--- config.mk ---
export PLATFORM = asap7
export DESIGN_NAME = s_link_tx_framer
export DESIGN_NICKNAME = d
export VERILOG_FILES = /design/src/rtl/s_link_pkg.sv /design/src/rtl/s_link_rd_pipe.sv /design/src/rtl/s_link_tx_framer.sv
export SDC_FILE = /design/constraint.sdc
export NUM_CORES = 1
export LEC_CHECK = 0
export ABC_AREA = 1
export BUFFER_PORTS_ARGS = -buffer_cell BUFx2_ASAP7_75t_R
export CAP_MARGIN = 20
export CORE_MARGIN = 0.75
export CORE_UTILIZATION = 60
export CORNER = BC
export DETAILED_ROUTE_END_ITERATION = 6
export GPL_ROUTABILITY_DRIVEN = 0
export PLACE_DENSITY = 0.81
export SYNTH_ARGS = -nofsm -noshare
export SYNTH_HDL_FRONTEND = slang
export SYNTH_HIERARCHICAL = 1
export SYNTH_MINIMUM_KEEP_SIZE = 0
export SYNTH_SLANG_ARGS = --single-unit
--- constraint.sdc ---
# times in ps, capacitances in fF
create_clock -name clk -period 380 [get_ports clk]
set_clock_uncertainty 15 [all_clocks]
set_input_delay 0 -clock clk [delete_from_list [all_inputs] [get_ports clk]]
set_output_delay 0 -clock clk [all_outputs]
set_load 3 [all_outputs]
--- src/rtl/s_link_pkg.sv ---
// Shared definitions for the S-link TX frame builder: command codes, markers, FSM states.
package s_link_pkg;

  localparam logic [7:0] CMD_PING_REQ   = 8'h01;
  localparam logic [7:0] CMD_PING_RESP  = 8'h10;
  localparam logic [7:0] CMD_READY_REQ  = 8'h02;
  localparam logic [7:0] CMD_READY_RESP = 8'h20;
  localparam logic [7:0] CMD_WR_REQ     = 8'h70;
  localparam logic [7:0] CMD_RD_REQ     = 8'h90;

  localparam logic [15:0] MARK_ZERO = 16'hA55A;
  localparam logic [15:0] MARK_NWR  = 16'h55AA;

  typedef enum logic [2:0] {
    S_IDLE, S_LATCH, S_HEAD, S_BODY, S_CSUM, S_START
  } state_t;

  function automatic logic [15:0] marker(input logic [3:0] cnt, input logic [3:0] num_wr);
    if (cnt == 4'd0)        return MARK_ZERO;
    else if (cnt == num_wr) return MARK_NWR;
    else                    return 16'h0000;
  endfunction

endpackage

--- src/rtl/s_link_rd_pipe.sv ---
// Delay line aligning TX data buffer read strobes and target frame addresses with read data.
module s_link_rd_pipe #(
  parameter int RD_LAT = 2,
  parameter int AW     = 11
) (
  input  logic          clk,
  input  logic          rst,
  input  logic          in_vld,
  input  logic [AW-1:0] in_addr,
  output logic          out_vld,
  output logic [AW-1:0] out_addr
);

  logic [RD_LAT:1]         vld_pipe;
  logic [RD_LAT:1][AW-1:0] addr_pipe;

  always_ff @(posedge clk) begin
    if (rst) begin
      vld_pipe  <= '0;
      addr_pipe <= '0;
    end else begin
      vld_pipe[1]  <= in_vld;
      addr_pipe[1] <= in_addr;
      for (int i = 2; i <= RD_LAT; i++) begin
        vld_pipe[i]  <= vld_pipe[i-1];
        addr_pipe[i] <= addr_pipe[i-1];
      end
    end
  end

  assign out_vld  = vld_pipe[RD_LAT];
  assign out_addr = addr_pipe[RD_LAT];

endmodule

--- src/rtl/s_link_tx_framer.sv ---
// S-link TX frame builder: header + body into frame RAM, then a serialiser start pulse.
// Optional trailing checksum byte when S_LINK_TX_CSUM_EN is defined.
module s_link_tx_framer
  import s_link_pkg::*;
#(
  parameter int         HEAD_LEN  = 5,
  parameter int         ADDR_W    = 16,
  parameter int         BUF_AW    = 11,
  parameter int         BLK_LEN   = 1024,
  parameter int         SHORT_LEN = 16,
  parameter logic [7:0] FILL_BYTE = 8'h5A,
  parameter int         NUM_WR    = 2,
  parameter int         RD_LAT    = 2
) (
  input  logic              clk,
  input  logic              rst,
  input  logic              i_ini_dvalid,
  input  logic [7:0]        i_ini_data,
  input  logic              i_tx_en,
  input  logic [7:0]        i_tx_cmd,
  input  logic [ADDR_W-1:0] i_tx_addr,
  output logic              o_tx_busy,
  output logic              o_tx_done,
  output logic              o_sl_txbuf_rden,
  output logic [BUF_AW-1:0] o_sl_txbuf_raddr,
  input  logic [7:0]        i_sl_txbuf_rdata,
  output logic              o_tx_start,
  output logic [BUF_AW-1:0] o_tx_data_len,
  output logic              o_txbuf_wren,
  output logic [BUF_AW-1:0] o_txbuf_waddr,
  output logic [7:0]        o_txbuf_wdata
);

`ifdef S_LINK_TX_CSUM_EN
  localparam int CS = 1;
`else
  localparam int CS = 0;
`endif
  localparam int CW         = BUF_AW + 1;
  localparam int LONG_FLEN  = HEAD_LEN + BLK_LEN + CS;
  localparam int SHORT_FLEN = HEAD_LEN + SHORT_LEN + CS;

  if (HEAD_LEN < 5) begin : g_bad_head
    $error("HEAD_LEN must be >= 5");
  end
  if (LONG_FLEN > 2**BUF_AW || SHORT_FLEN > 2**BUF_AW) begin : g_bad_len
    $error("frame length exceeds frame RAM");
  end
  if (RD_LAT < 1 || RD_LAT > 4) begin : g_bad_lat
    $error("RD_LAT must be 1..4");
  end

  state_t                  state, state_n;
  logic [31:0]             ver;
  logic [3:0]              cnt;
  logic [7:0]              cmd_q;
  logic [15:0]             addr_q;
  logic                    long_q;
  logic [HEAD_LEN*8-1:0]   hdr, hdr_n;
  logic [CW-1:0]           idx;
  logic [BUF_AW-1:0]       raddr, tgt_addr, paddr, data_len;
  logic [7:0]              csum;
  logic                    accept, rden, pv, last_wr;
  logic                    wren;
  logic [BUF_AW-1:0]       waddr;
  logic [7:0]              wdata;

  assign accept   = (state == S_IDLE) && i_tx_en;
  assign tgt_addr = BUF_AW'(HEAD_LEN) + idx[BUF_AW-1:0];

  // Header image, MSB first; marker uses the counter value already updated at acceptance.
  always_comb begin
    hdr_n = '0;
    hdr_n[HEAD_LEN*8-1 -: 8] = cmd_q;
    if (cmd_q == CMD_PING_REQ) hdr_n[HEAD_LEN*8-9 -: 32] = ver;
    else if (long_q)           hdr_n[HEAD_LEN*8-9 -: 32] = {addr_q, marker(cnt, 4'(NUM_WR))};
  end

  always_ff @(posedge clk) begin
    if (rst) begin
      state    <= S_IDLE;
      ver      <= '0;
      cnt      <= '0;
      cmd_q    <= '0;
      addr_q   <= '0;
      long_q   <= 1'b0;
      hdr      <= '0;
      idx      <= '0;
      raddr    <= '0;
      csum     <= '0;
      data_len <= '0;
    end else begin
      state <= state_n;
      if (i_ini_dvalid) ver <= {ver[23:0], i_ini_data};
      if (accept) begin
        cmd_q  <= i_tx_cmd;
        addr_q <= 16'(i_tx_addr);
        raddr  <= i_tx_addr[BUF_AW-1:0];
        long_q <= (i_tx_cmd == CMD_WR_REQ) || (i_tx_cmd == CMD_RD_REQ);
        case (i_tx_cmd)
          CMD_PING_REQ, CMD_PING_RESP: cnt <= '0;
          CMD_WR_REQ, CMD_RD_REQ:      cnt <= cnt + 4'd1;
          default: ;
        endcase
      end
      if (wren && state != S_CSUM) csum <= csum + wdata;
      case (state)
        S_LATCH: begin
          hdr  <= hdr_n;
          idx  <= '0;
          csum <= '0;
        end
        S_HEAD: begin
          hdr <= hdr << 8;
          idx <= (state_n == S_BODY) ? '0 : idx + 1'b1;
        end
        S_BODY: begin
          if (!long_q || rden) idx <= idx + 1'b1;
          if (rden) raddr <= raddr + 1'b1;
        end
        default: ;
      endcase
      if (state_n == S_START && state != S_START)
        data_len <= long_q ? BUF_AW'(LONG_FLEN) : BUF_AW'(SHORT_FLEN);
    end
  end

  always_comb begin
    state_n = state;
    rden    = 1'b0;
    wren    = 1'b0;
    waddr   = '0;
    wdata   = '0;
    last_wr = 1'b0;
    case (state)
      S_IDLE:  if (i_tx_en) state_n = S_LATCH;
      S_LATCH: state_n = S_HEAD;
      S_HEAD: begin
        wren  = 1'b1;
        waddr = idx[BUF_AW-1:0];
        wdata = hdr[HEAD_LEN*8-1 -: 8];
        if (idx == CW'(HEAD_LEN-1)) state_n = S_BODY;
      end
      S_BODY: begin
        if (long_q) begin
          // reads run ahead; writes follow as the delayed data arrives
          rden    = idx < CW'(BLK_LEN);
          wren    = pv;
          waddr   = paddr;
          wdata   = i_sl_txbuf_rdata;
          last_wr = pv && (paddr == BUF_AW'(HEAD_LEN+BLK_LEN-1));
        end else begin
          wren    = 1'b1;
          waddr   = tgt_addr;
          wdata   = FILL_BYTE;
          last_wr = idx == CW'(SHORT_LEN-1);
        end
`ifdef S_LINK_TX_CSUM_EN
        if (last_wr) state_n = S_CSUM;
`else
        if (last_wr) state_n = S_START;
`endif
      end
      S_CSUM: begin
        wren    = 1'b1;
        waddr   = long_q ? BUF_AW'(HEAD_LEN+BLK_LEN) : BUF_AW'(HEAD_LEN+SHORT_LEN);
        wdata   = csum;
        state_n = S_START;
      end
      S_START: state_n = S_IDLE;
      default: state_n = S_IDLE;
    endcase
  end

  s_link_rd_pipe #(.RD_LAT(RD_LAT), .AW(BUF_AW)) u_rd_pipe (
    .clk      (clk),
    .rst      (rst),
    .in_vld   (rden),
    .in_addr  (tgt_addr),
    .out_vld  (pv),
    .out_addr (paddr)
  );

  assign o_tx_busy        = state != S_IDLE;
  assign o_tx_start       = state == S_START;
  assign o_tx_done        = state == S_START;
  assign o_tx_data_len    = data_len;
  assign o_sl_txbuf_rden  = rden;
  assign o_sl_txbuf_raddr = raddr;
  assign o_txbuf_wren     = wren;
  assign o_txbuf_waddr    = waddr;
  assign o_txbuf_wdata    = wdata;

endmodule
After elaboration in Yosys (flattened, before gate mapping)
Cells that the tools add are included.
{ "totals": {"input_bits": 44, "out_inout_bits": 46, "word_cells": 85, "regBits": 170} }
{ "op_classes": {"n_eq_ne": 19, "n_mux": 27, "n_reduce_logical": 19, "n_addsub": 5, "n_lt_le_gt_ge": 1} }
{ "ops": {"columns": ["cell", "n"], "rows": [
  ["$pmux 40 s2", 1],
  ["$mux 32", 2],
  ["$mux 11", 5],
  ["$pmux 12 s3", 1],
  ["$pmux 11 s3", 1],
  ["$mux 12", 2],
  ["$pmux 8 s3", 1],
  ["$eq 8x1->1 const B", 2],
  ["$mux 16", 1],
  ["$mux 15", 1],
  ["$pmux 3 s5", 1],
  ["$add 12x1->12 const B", 1],
  ["$eq 12x3->1 const B", 1],
  ["$eq 12x4->1 const B", 1],
  ["$lt 12x11->1 const B", 1],
  ["$add 11x1->11 const B", 1],
  ["$add 3x11->11 const A", 1],
  ["$eq 11x11->1 const B", 1],
  ["$eq 3x2->1 const B", 3],
  ["$eq 3x3->1 const B", 3],
  ["$mux 3", 3],
  ["$add 8x8->8", 1],
  ["$eq 8x5->1 const B", 1],
  ["$eq 8x7->1 const B", 1],
  ["19 further kinds", 34]
]} }

Longest topological paths before layout
Gate-level depths: netlist (run 1).
{ "depth": {"depth_word": 9, "depth_mapped": 15, "mapped_depth_nobuf": 13} }

Cells and area by module
Netlist (run 1), hierarchy kept.
{ "modules_own_cells": {"columns": ["mod", "seq_area_each_um2", "instances", "cells_per_inst", "area_per_inst_um2"], "rows": [
  ["s_link_tx_framer", 40.241, 1, 984, 117.602],
  ["s_link_rd_pipe", 6.998, 1, 86, 12.787]
]} }

Least setup slack after synthesis (run 1)
Ideal clock, no wire load.
{ "synth_timing": {"path_kind": "register to register", "from": "register state[0]", "to": "register csum[4]", "synth_period_minus_slack_ps": 292.2, "arrival_time_ps": 262.1, "path_stages_with_launch": 12, "required_time_ps": 349.9, "setup_ps": 15.1, "setup_slack_ps": 87.8, "n_path_buf": 1, "path_cell_list": "DFFHQNx1 -> BUFx12f -> INVx1 -> NAND3x1 -> NOR2x1 -> OR2x2 -> FAx1 -> INVx1 -> NAND3x1 -> OAI21x1 -> XOR2x2 -> OA21x2"} }
{ "synth_via": {"elab_cells_between_ends": 11, "cone_classes": "1 x add/sub; 5 x eq/ne; 2 x mux; 3 x reduce/logical"} }
{ "synth_lines": {"columns": ["item", "line_no", "rtl"], "rows": [
  ["start: declaration", "s_link_tx_framer.sv:53", "state_t state, state_n;"],
  ["start signal: assignment", "s_link_tx_framer.sv:93", "state <= state_n;"],
  ["$eq 3x3->1 or $eq 3x2->1 (tied branches)", "s_link_tx_framer.sv:135", "case (state)"],
  ["$pmux 8 s3 (*)", "s_link_tx_framer.sv:135", null],
  ["net o_txbuf_wdata[1]", "s_link_tx_framer.sv:31", "output logic [7:0] o_txbuf_wdata"],
  ["$add 8x8->8 (*)", "s_link_tx_framer.sv:106", "if (wren && state != S_CSUM) csum <= csum + wdata;"],
  ["end signal: assignment", "s_link_tx_framer.sv:106", null],
  ["end: declaration", "s_link_tx_framer.sv:62", "logic [7:0] csum;"]
]} }
The timed path passes the listed nets; every way through them passes the cells marked *.
A chain may end at the register's enable or synchronous reset.

Worst setup path after layout (run 1)
{ "layout_timing": {"from": "register state[2]", "to": "register csum[6]"} }
{ "layout_via": {"elab_chain_len": 4, "elab_cells_between_ends": 11, "cone_classes": "1 x add/sub; 5 x eq/ne; 2 x mux; 3 x reduce/logical"} }
{ "layout_lines": {"columns": ["item"], "rows": [
  ["parallel branches: the longest is 4 deep, another holds $add 8x8->8"]
]} }
Parallel ways; which one is timed is not known.

==> impl_metrics.tcl, run 1 <==
set metrics [dict create \
    status "finished clean" \
    area_growth_pct 20.2 \
    r2r-end "csum[6]" \
    synth_cell_types 45 \
    p_leak_nw 99.7 \
    via_count 10204 \
    r2r-start "state[2]" \
    drt-initial-drc-count 293 \
    synthFlopType "DFFHQNx1" \
    syn_inst 1070 \
    drv_cap 0 \
    tns_ps 0 \
    die_area_um2 264 \
    ir_drop_mv 5.07 \
    clk_latency_ps 65 \
    wl_mm 2.84 \
    hpwlAfterDp_mm 1.80 \
    utilization_pct 73.2 \
    cts_max_path_buffers 2 \
    finalCritPeriodShare_pct 88.9 \
    cts_max_level 4 \
    cp_cell_sequence "INVx8 -> NOR3x2 -> NAND2x2 -> NOR2x1 -> OAI21x1 -> INVx1 -> FAx1 -> INVx1 -> NAND3x1 -> OAI21x1 -> AOI21x1 -> AOI21x1 -> BUFx2 -> AOI21x1 -> BUFx2" \
    ys_seq_area_share_pct 36.2 \
    drc 0 \
    grt-ovfl-total 0 \
    initial_core_util_pct 60.9 \
    yosysWarningCount 33 \
    hold_viol 0 \
    final_nets 1369 \
    holdWs_ps 1.29 \
    dp.cells 1199 \
    min_path_cells 7 \
    via_per_inst 7.06 \
    ff2ff_setup_slack_ps 42 \
    coreArea_um2 214 \
    ys_ff_latch 162 \
    final_cells 1445 \
    max_freq_mhz 2960 \
    p_per_area_nw_per_um2 10700 \
    cts_inserted_buffers 17 \
    design_area_um2 157 \
    clkSinkCount 162 \
    setup_viol 0 \
    endpoint_kind "register" \
    grt_pass1_vias 9551 \
    post-route-min-period_ps 338 \
    rsz0062_at_grt "no" \
    cts_resized 0 \
    maxSlewHeadroom_pct 31.4 \
    numPortBuffers 82 \
    hold_class "in2reg" \
    post_drt_wl_per_cell_um 1.97 \
    post-cts-setup-buffers 0 \
    cp-start-kind "register" \
    min_to "ver[4]" \
    worstMarginPinSlew_ps 219 \
    diodes 0 \
    drv_slew 0 \
    grt_util_all_layers_pct 13.3 \
    cp_max_fo 10 \
    postRouteAntennaNets 0 \
    cts-root-buf "BUFx4" \
    cpMostUsedCell "AOI21x1" \
    grt_start_max_net_pins 53 \
    dr.pass1.iters 4 \
    crit_type "reg2reg" \
    placed_cell_area_um2 134 \
    chipWidth_um 16.2 \
    async_flop_share_pct 0 \
    drive_gt1_share_pct 42.6 \
    synth_area_um2 130 \
    cpPeakStageDelay_ps 72 \
    rows 54 \
    clkTransAtPathRegs_ps 14 \
    reg2regPathDepth 15 \
    pin_count 90 \
    grt_pass1_wl_mm 4.55 \
    synth.avg_cell_area_um2 0.122 \
    cp_data_required_time_ps 420 \
    cp_data_arrival_time_ps 378 \
    die_y_um 16.2 \
    worstHoldStart "i_ini_data[4]" \
    cts_tree "built" \
    critPathSlowestCell "DFFHQNx1" \
]
[flip-flops by register name, summed over array words and instances, names as in the netlist, 2 cells and up]
| name | flops |
|---|---|
| u_rd_pipe/vld_pipe | 2 |
| ver | 32 |
| cnt | 4 |
| o_sl_txbuf_raddr | 11 |
| u_rd_pipe/out_addr | 11 |
| csum | 8 |
| o_tx_data_len | 3 |
| addr_q | 16 |
| u_rd_pipe/addr_pipe | 11 |
| cmd_q | 8 |
| idx | 12 |
| state | 3 |
| hdr | 40 |
[final cells by class]
| cell class | instances | area, um^2 |
|---|---|---|
| repair buffers | 310 | 22.9 |
| inverters | 193 | 8.73 |
| flip-flops and latches | 162 | 47.2 |
| multi-input cells | 633 | 67.5 |
| clock inverters | 11 | 2.25 |
| fillers | 1011 | 57.4 |
| tie cells | 7 | 0.306 |
| clock buffers | 21 | 4.59 |
| well taps | 108 | 3.15 |
[what timing repair did]
item,4_1_cts,5_1_grt
endpoints found under the setup margin,0,0
endpoints found under the hold margin,114,2
hold buffers,212,2
[layout by cell type (no fill, tap or decap), types with 2 or more instances in the layout]
| cell type | synthesis | routed |
|---|---|---|
| BUFx2 | 70 | 296 |
| AND4x1 | 5 | 5 |
| CKINVDCx5p33 | 0 | 3 |
| TIELOx1 | 1 | 7 |
| AO21x1 | 64 | 64 |
| AOI211x1 | 2 | 2 |
| NOR2x1 | 66 | 66 |
| AOI21x1 | 37 | 37 |
| AO221x1 | 15 | 15 |
| NAND2x1 | 94 | 94 |
| AOI22x1 | 2 | 2 |
| BUFx6f | 4 | 2 |
| INVx4 | 2 | 2 |
| NAND2x2 | 7 | 7 |
| BUFx24 | 0 | 2 |
| BUFx3 | 3 | 12 |
| AO32x1 | 50 | 50 |
| OA211x2 | 32 | 32 |
| INVx1 | 185 | 184 |
| NOR2x2 | 30 | 30 |
| DFFHQNx1 | 162 | 162 |
| BUFx10 | 0 | 16 |
| INVx6 | 0 | 2 |
| OR4x1 | 5 | 5 |
| INVx3 | 1 | 3 |
| OAI21x1 | 19 | 19 |
| OR2x2 | 6 | 6 |
| AND3x1 | 27 | 27 |
| OA21x2 | 69 | 69 |
| INVx2 | 4 | 5 |
| NAND3x1 | 15 | 15 |
| XOR2x2 | 14 | 14 |
| AND2x2 | 53 | 53 |
| NOR3x1 | 8 | 8 |
| INVx5 | 0 | 2 |
| AND2x4 | 2 | 2 |
[how the worst max path moves through the flow]
stage                     slack [ps]     start  endpoint
final                             42  state[2]   csum[6]
after global routing              26  state[2]   csum[6]
after CTS                         45  state[2]   csum[6]
after detailed placement          62  state[2]   csum[4]
after global placement            64  state[2]   csum[4]
after floorplan                   88  state[0]   csum[4]
[critical path: cells and delay by family, from the launching register on]
family	cells	cell delay, ps
AOI/OAI and AO/OA	5	55
adders and majority gates	1	22
and+or+nand+nor	4	87
DFF	1	72
buffers and inverters	5	74
[stage by stage]
stage	worst slack, ps	power [mW]
floorplan	87.8	0.935
global placement	64.1	0.964
detailed placement	61.6	0.966
CTS	44.7	1.67
global route	26.3	1.70
finish	42.3	1.67
[logic make-up after synthesis]
group | count (synthesis) | synth area share (%)
other cells | 1 | 0.0335
buf+inv | 274 | 11.9
xor+xnor | 16 | 1.98
simple gates | 325 | 25.3
flops | 162 | 36.2
compound gates | 291 | 24.3
fa+ha+maj | 1 | 0.157
[cell usage after synthesis (3+ instances only)]
| cell | instances | area (um^2) |
|---|---|---|
| AND2x2 | 53 | 4.64 |
| AND3x1 | 27 | 2.36 |
| AND4x1 | 5 | 0.510 |
| AO21x1 | 64 | 5.60 |
| AO221x1 | 15 | 2.19 |
| AO32x1 | 50 | 5.83 |
| AOI21x1 | 37 | 4.32 |
| BUFx12f | 3 | 0.787 |
| BUFx2 | 70 | 5.10 |
| BUFx3 | 3 | 0.262 |
| BUFx6f | 4 | 0.583 |
| DFFHQNx1 | 162 | 47.2 |
| INVx1 | 185 | 8.09 |
| INVx2 | 4 | 0.233 |
| NAND2x1 | 94 | 8.22 |
| NAND2x2 | 7 | 1.02 |
| NAND3x1 | 15 | 2.41 |
| NOR2x1 | 66 | 5.77 |
| NOR2x2 | 30 | 4.37 |
| NOR3x1 | 8 | 1.28 |
| OA211x2 | 32 | 3.73 |
| OA21x2 | 69 | 7.04 |
| OAI21x1 | 19 | 2.22 |
| OR2x2 | 6 | 0.525 |
| OR4x1 | 5 | 0.510 |
| XOR2x2 | 14 | 2.25 |
[report_power, final]
group / internal [mW] / total [mW] / switching, mW
combinational: 0.139 / 0.303 / 0.164
clock: 0.368 / 0.664 / 0.296
sequential: 0.683 / 0.706 / 0.0236
[metal layers]
layer / GRT usage (%) / wire length (um)
M2: 28.7 / 954
M3: 29.7 / 1520
M4: 2.92 / 281
M5: 3.04 / 82
M6: 0 / 0
M7: 0 / 0
Note: power is estimated with default switching activity, not from simulation.
==> run 2, diff against run 1 <==
--- a/config.mk
+++ b/config.mk
@@ -6,7 +6,7 @@
 export NUM_CORES = 1
 export LEC_CHECK = 0
 export ABC_AREA = 1
-export BUFFER_PORTS_ARGS = -buffer_cell BUFx2_ASAP7_75t_R
+export BUFFER_PORTS_ARGS = -buffer_cell BUFx3_ASAP7_75t_R
 export CAP_MARGIN = 20
 export CORE_MARGIN = 0.75
 export CORE_UTILIZATION = 60
==> run 2 against run 1 <==
Compared with the run above: sequential power is essentially flat; via count shrank 0.59%; largest cell class unchanged; final area grew 1.0%.
==> impl_metrics.tcl, run 2 (synthesis gave the netlist of run 1 again) <==
set metrics [dict create \
    power_mw 1.67 \
    multi_input_area_um2 67.5 \
    postRouteAntennaNets 0 \
    drv_cap 0 \
    hold_viol 0 \
    grt_start_max_net_pins 73 \
    chipWidth_um 16.2 \
    wl_mm 2.82 \
    post-route-min-period_ps 344 \
    drv_slew 0 \
    clock_power_share_pct 39.4 \
    ir_drop_mv 3.95 \
    cts_max_level 4 \
    regArea_um2 47.2 \
    tns_ps 0 \
    clk_latency_ps 67 \
    post_drt_wl_per_cell_um 1.95 \
    most-common-layout-cells "BUFx2, INVx1, DFFHQNx1" \
    cts_tree "built" \
    clkTransAtPathRegs_ps 15 \
    pin_count 90 \
    crit_type "reg2reg" \
    cts_max_path_buffers 2 \
    design_area_um2 158 \
    p_leak_nw 102 \
    grt_pass1_wl_mm 4.51 \
    die_y_um 16.2 \
    die_area_um2 264 \
    initial_core_util_pct 60.9 \
    drc 0 \
    p_sw_mw 0.481 \
    cts_resized 0 \
    cp_data_required_time_ps 419 \
    combinationalPowerShare_pct 18.3 \
    numPortBuffers 82 \
    worstMarginPinSlew_ps 155 \
    grt_pass1_vias 9588 \
    rsz0062_at_grt "no" \
    cp_data_arrival_time_ps 383 \
    area_growth_pct 21.4 \
    dp.cells 1197 \
    utilization_pct 73.9 \
    p_per_area_nw_per_um2 10600 \
    endpoint_kind "register" \
    cts-root-buf "BUFx4" \
    cts_inserted_buffers 17 \
    dr.pass1.iters 4 \
    diodes 0 \
    hold_class "in2reg" \
    largestRegisters "hdr: 40 flops, ver: 32 flops, addr_q: 16 flops" \
    setup_viol 0 \
    coreArea_um2 214 \
    maxSlewHeadroom_pct 51.7 \
    num-fill-cells 995 \
    finalCritPeriodShare_pct 90.6 \
    hpwlAfterDp_mm 1.77 \
    drive_gt1_share_pct 42.7 \
    grt-ovfl-total 0 \
    swShare_pct 28.7 \
    final_cells 1449 \
    cp_max_fo 10 \
    top_register "hdr" \
    via_per_inst 7.00 \
    status "finished clean" \
    cp-start-kind "register" \
    largest_register_ffs 40 \
    rows 54 \
    drt-initial-drc-count 281 \
    seqPwrFrac_pct 42.3 \
    placed_cell_area_um2 135 \
    via_count 10144 \
    internal_power_mw 1.19 \
    clkSinkCount 162 \
    layout_commonest_cell "BUFx2" \
    max_freq_mhz 2900 \
    grt_util_all_layers_pct 13.2 \
    final_nets 1373 \
]
-- run 2: cell type report --
cell class,instances,share of cell area [%]
clock buffer,21,2.87
tie,7,0.193
tap,108,1.99
inverter,193,5.52
sequential,162,29.8
multi-input combinational,633,42.7
clock inverter,11,1.57
timing repair buffer,314,15.4
-- run 2: through the flow --
step           worst slack, ps  hold slack, ps
4_1_cts                   38.2           0.821
3_3_place_gp              54.9           0.809
3_5_place_dp              52.5           0.978
5_1_grt                   24.8            1.10
2_1_floorplan             87.8           -9.88
6_report                  35.7            3.45
-- run 2: power groups by stage --
stage	sequential [mW]	combinational, mW	clock, mW
finish	0.708	0.306	0.658
global route	0.709	0.317	0.681
CTS	0.708	0.299	0.658
detailed placement	0.728	0.241	0
global placement	0.728	0.240	0
floorplan	0.722	0.214	0
-- run 2: what timing repair did --
action,in CTS,in global routing
setup buffers,0,0
hold buffers,218,2
hold endpoints to repair,97,2
-- run 2: path summary, 6_finish.rpt --
path,startpoint,to,slack (ps),depth (start not counted)
hold / removal,i_tx_addr[12],addr_q[12],3,8
setup reg to reg,state[0],csum[6],36,14
hold reg to reg,u_rd_pipe/addr_pipe[5],u_rd_pipe/out_addr[5],22,1
setup / recovery,state[0],csum[6],36,14
-- run 2: critical path: stages (launching register included) --
cell	delay, ps
DFFHQNx1	78
NOR3x2	49
NAND2x2	33
NOR2x1	13
OAI21x1	13
INVx1	10
FAx1	22
INVx1	13
NAND3x1	16
OAI21x1	12
AOI21x1	13
AOI21x1	8
BUFx2	17
AOI21x1	7
BUFx2	13
-- run 2: layer usage --
layer,vias to the layer above,wire length (um),GRT usage [%]
M6,0,0,0
M1,3989,-,-
M7,-,0,0
M2,5413,963,28.1
M4,108,246,2.59
M3,634,1520,29.5
M5,0,90,3.48
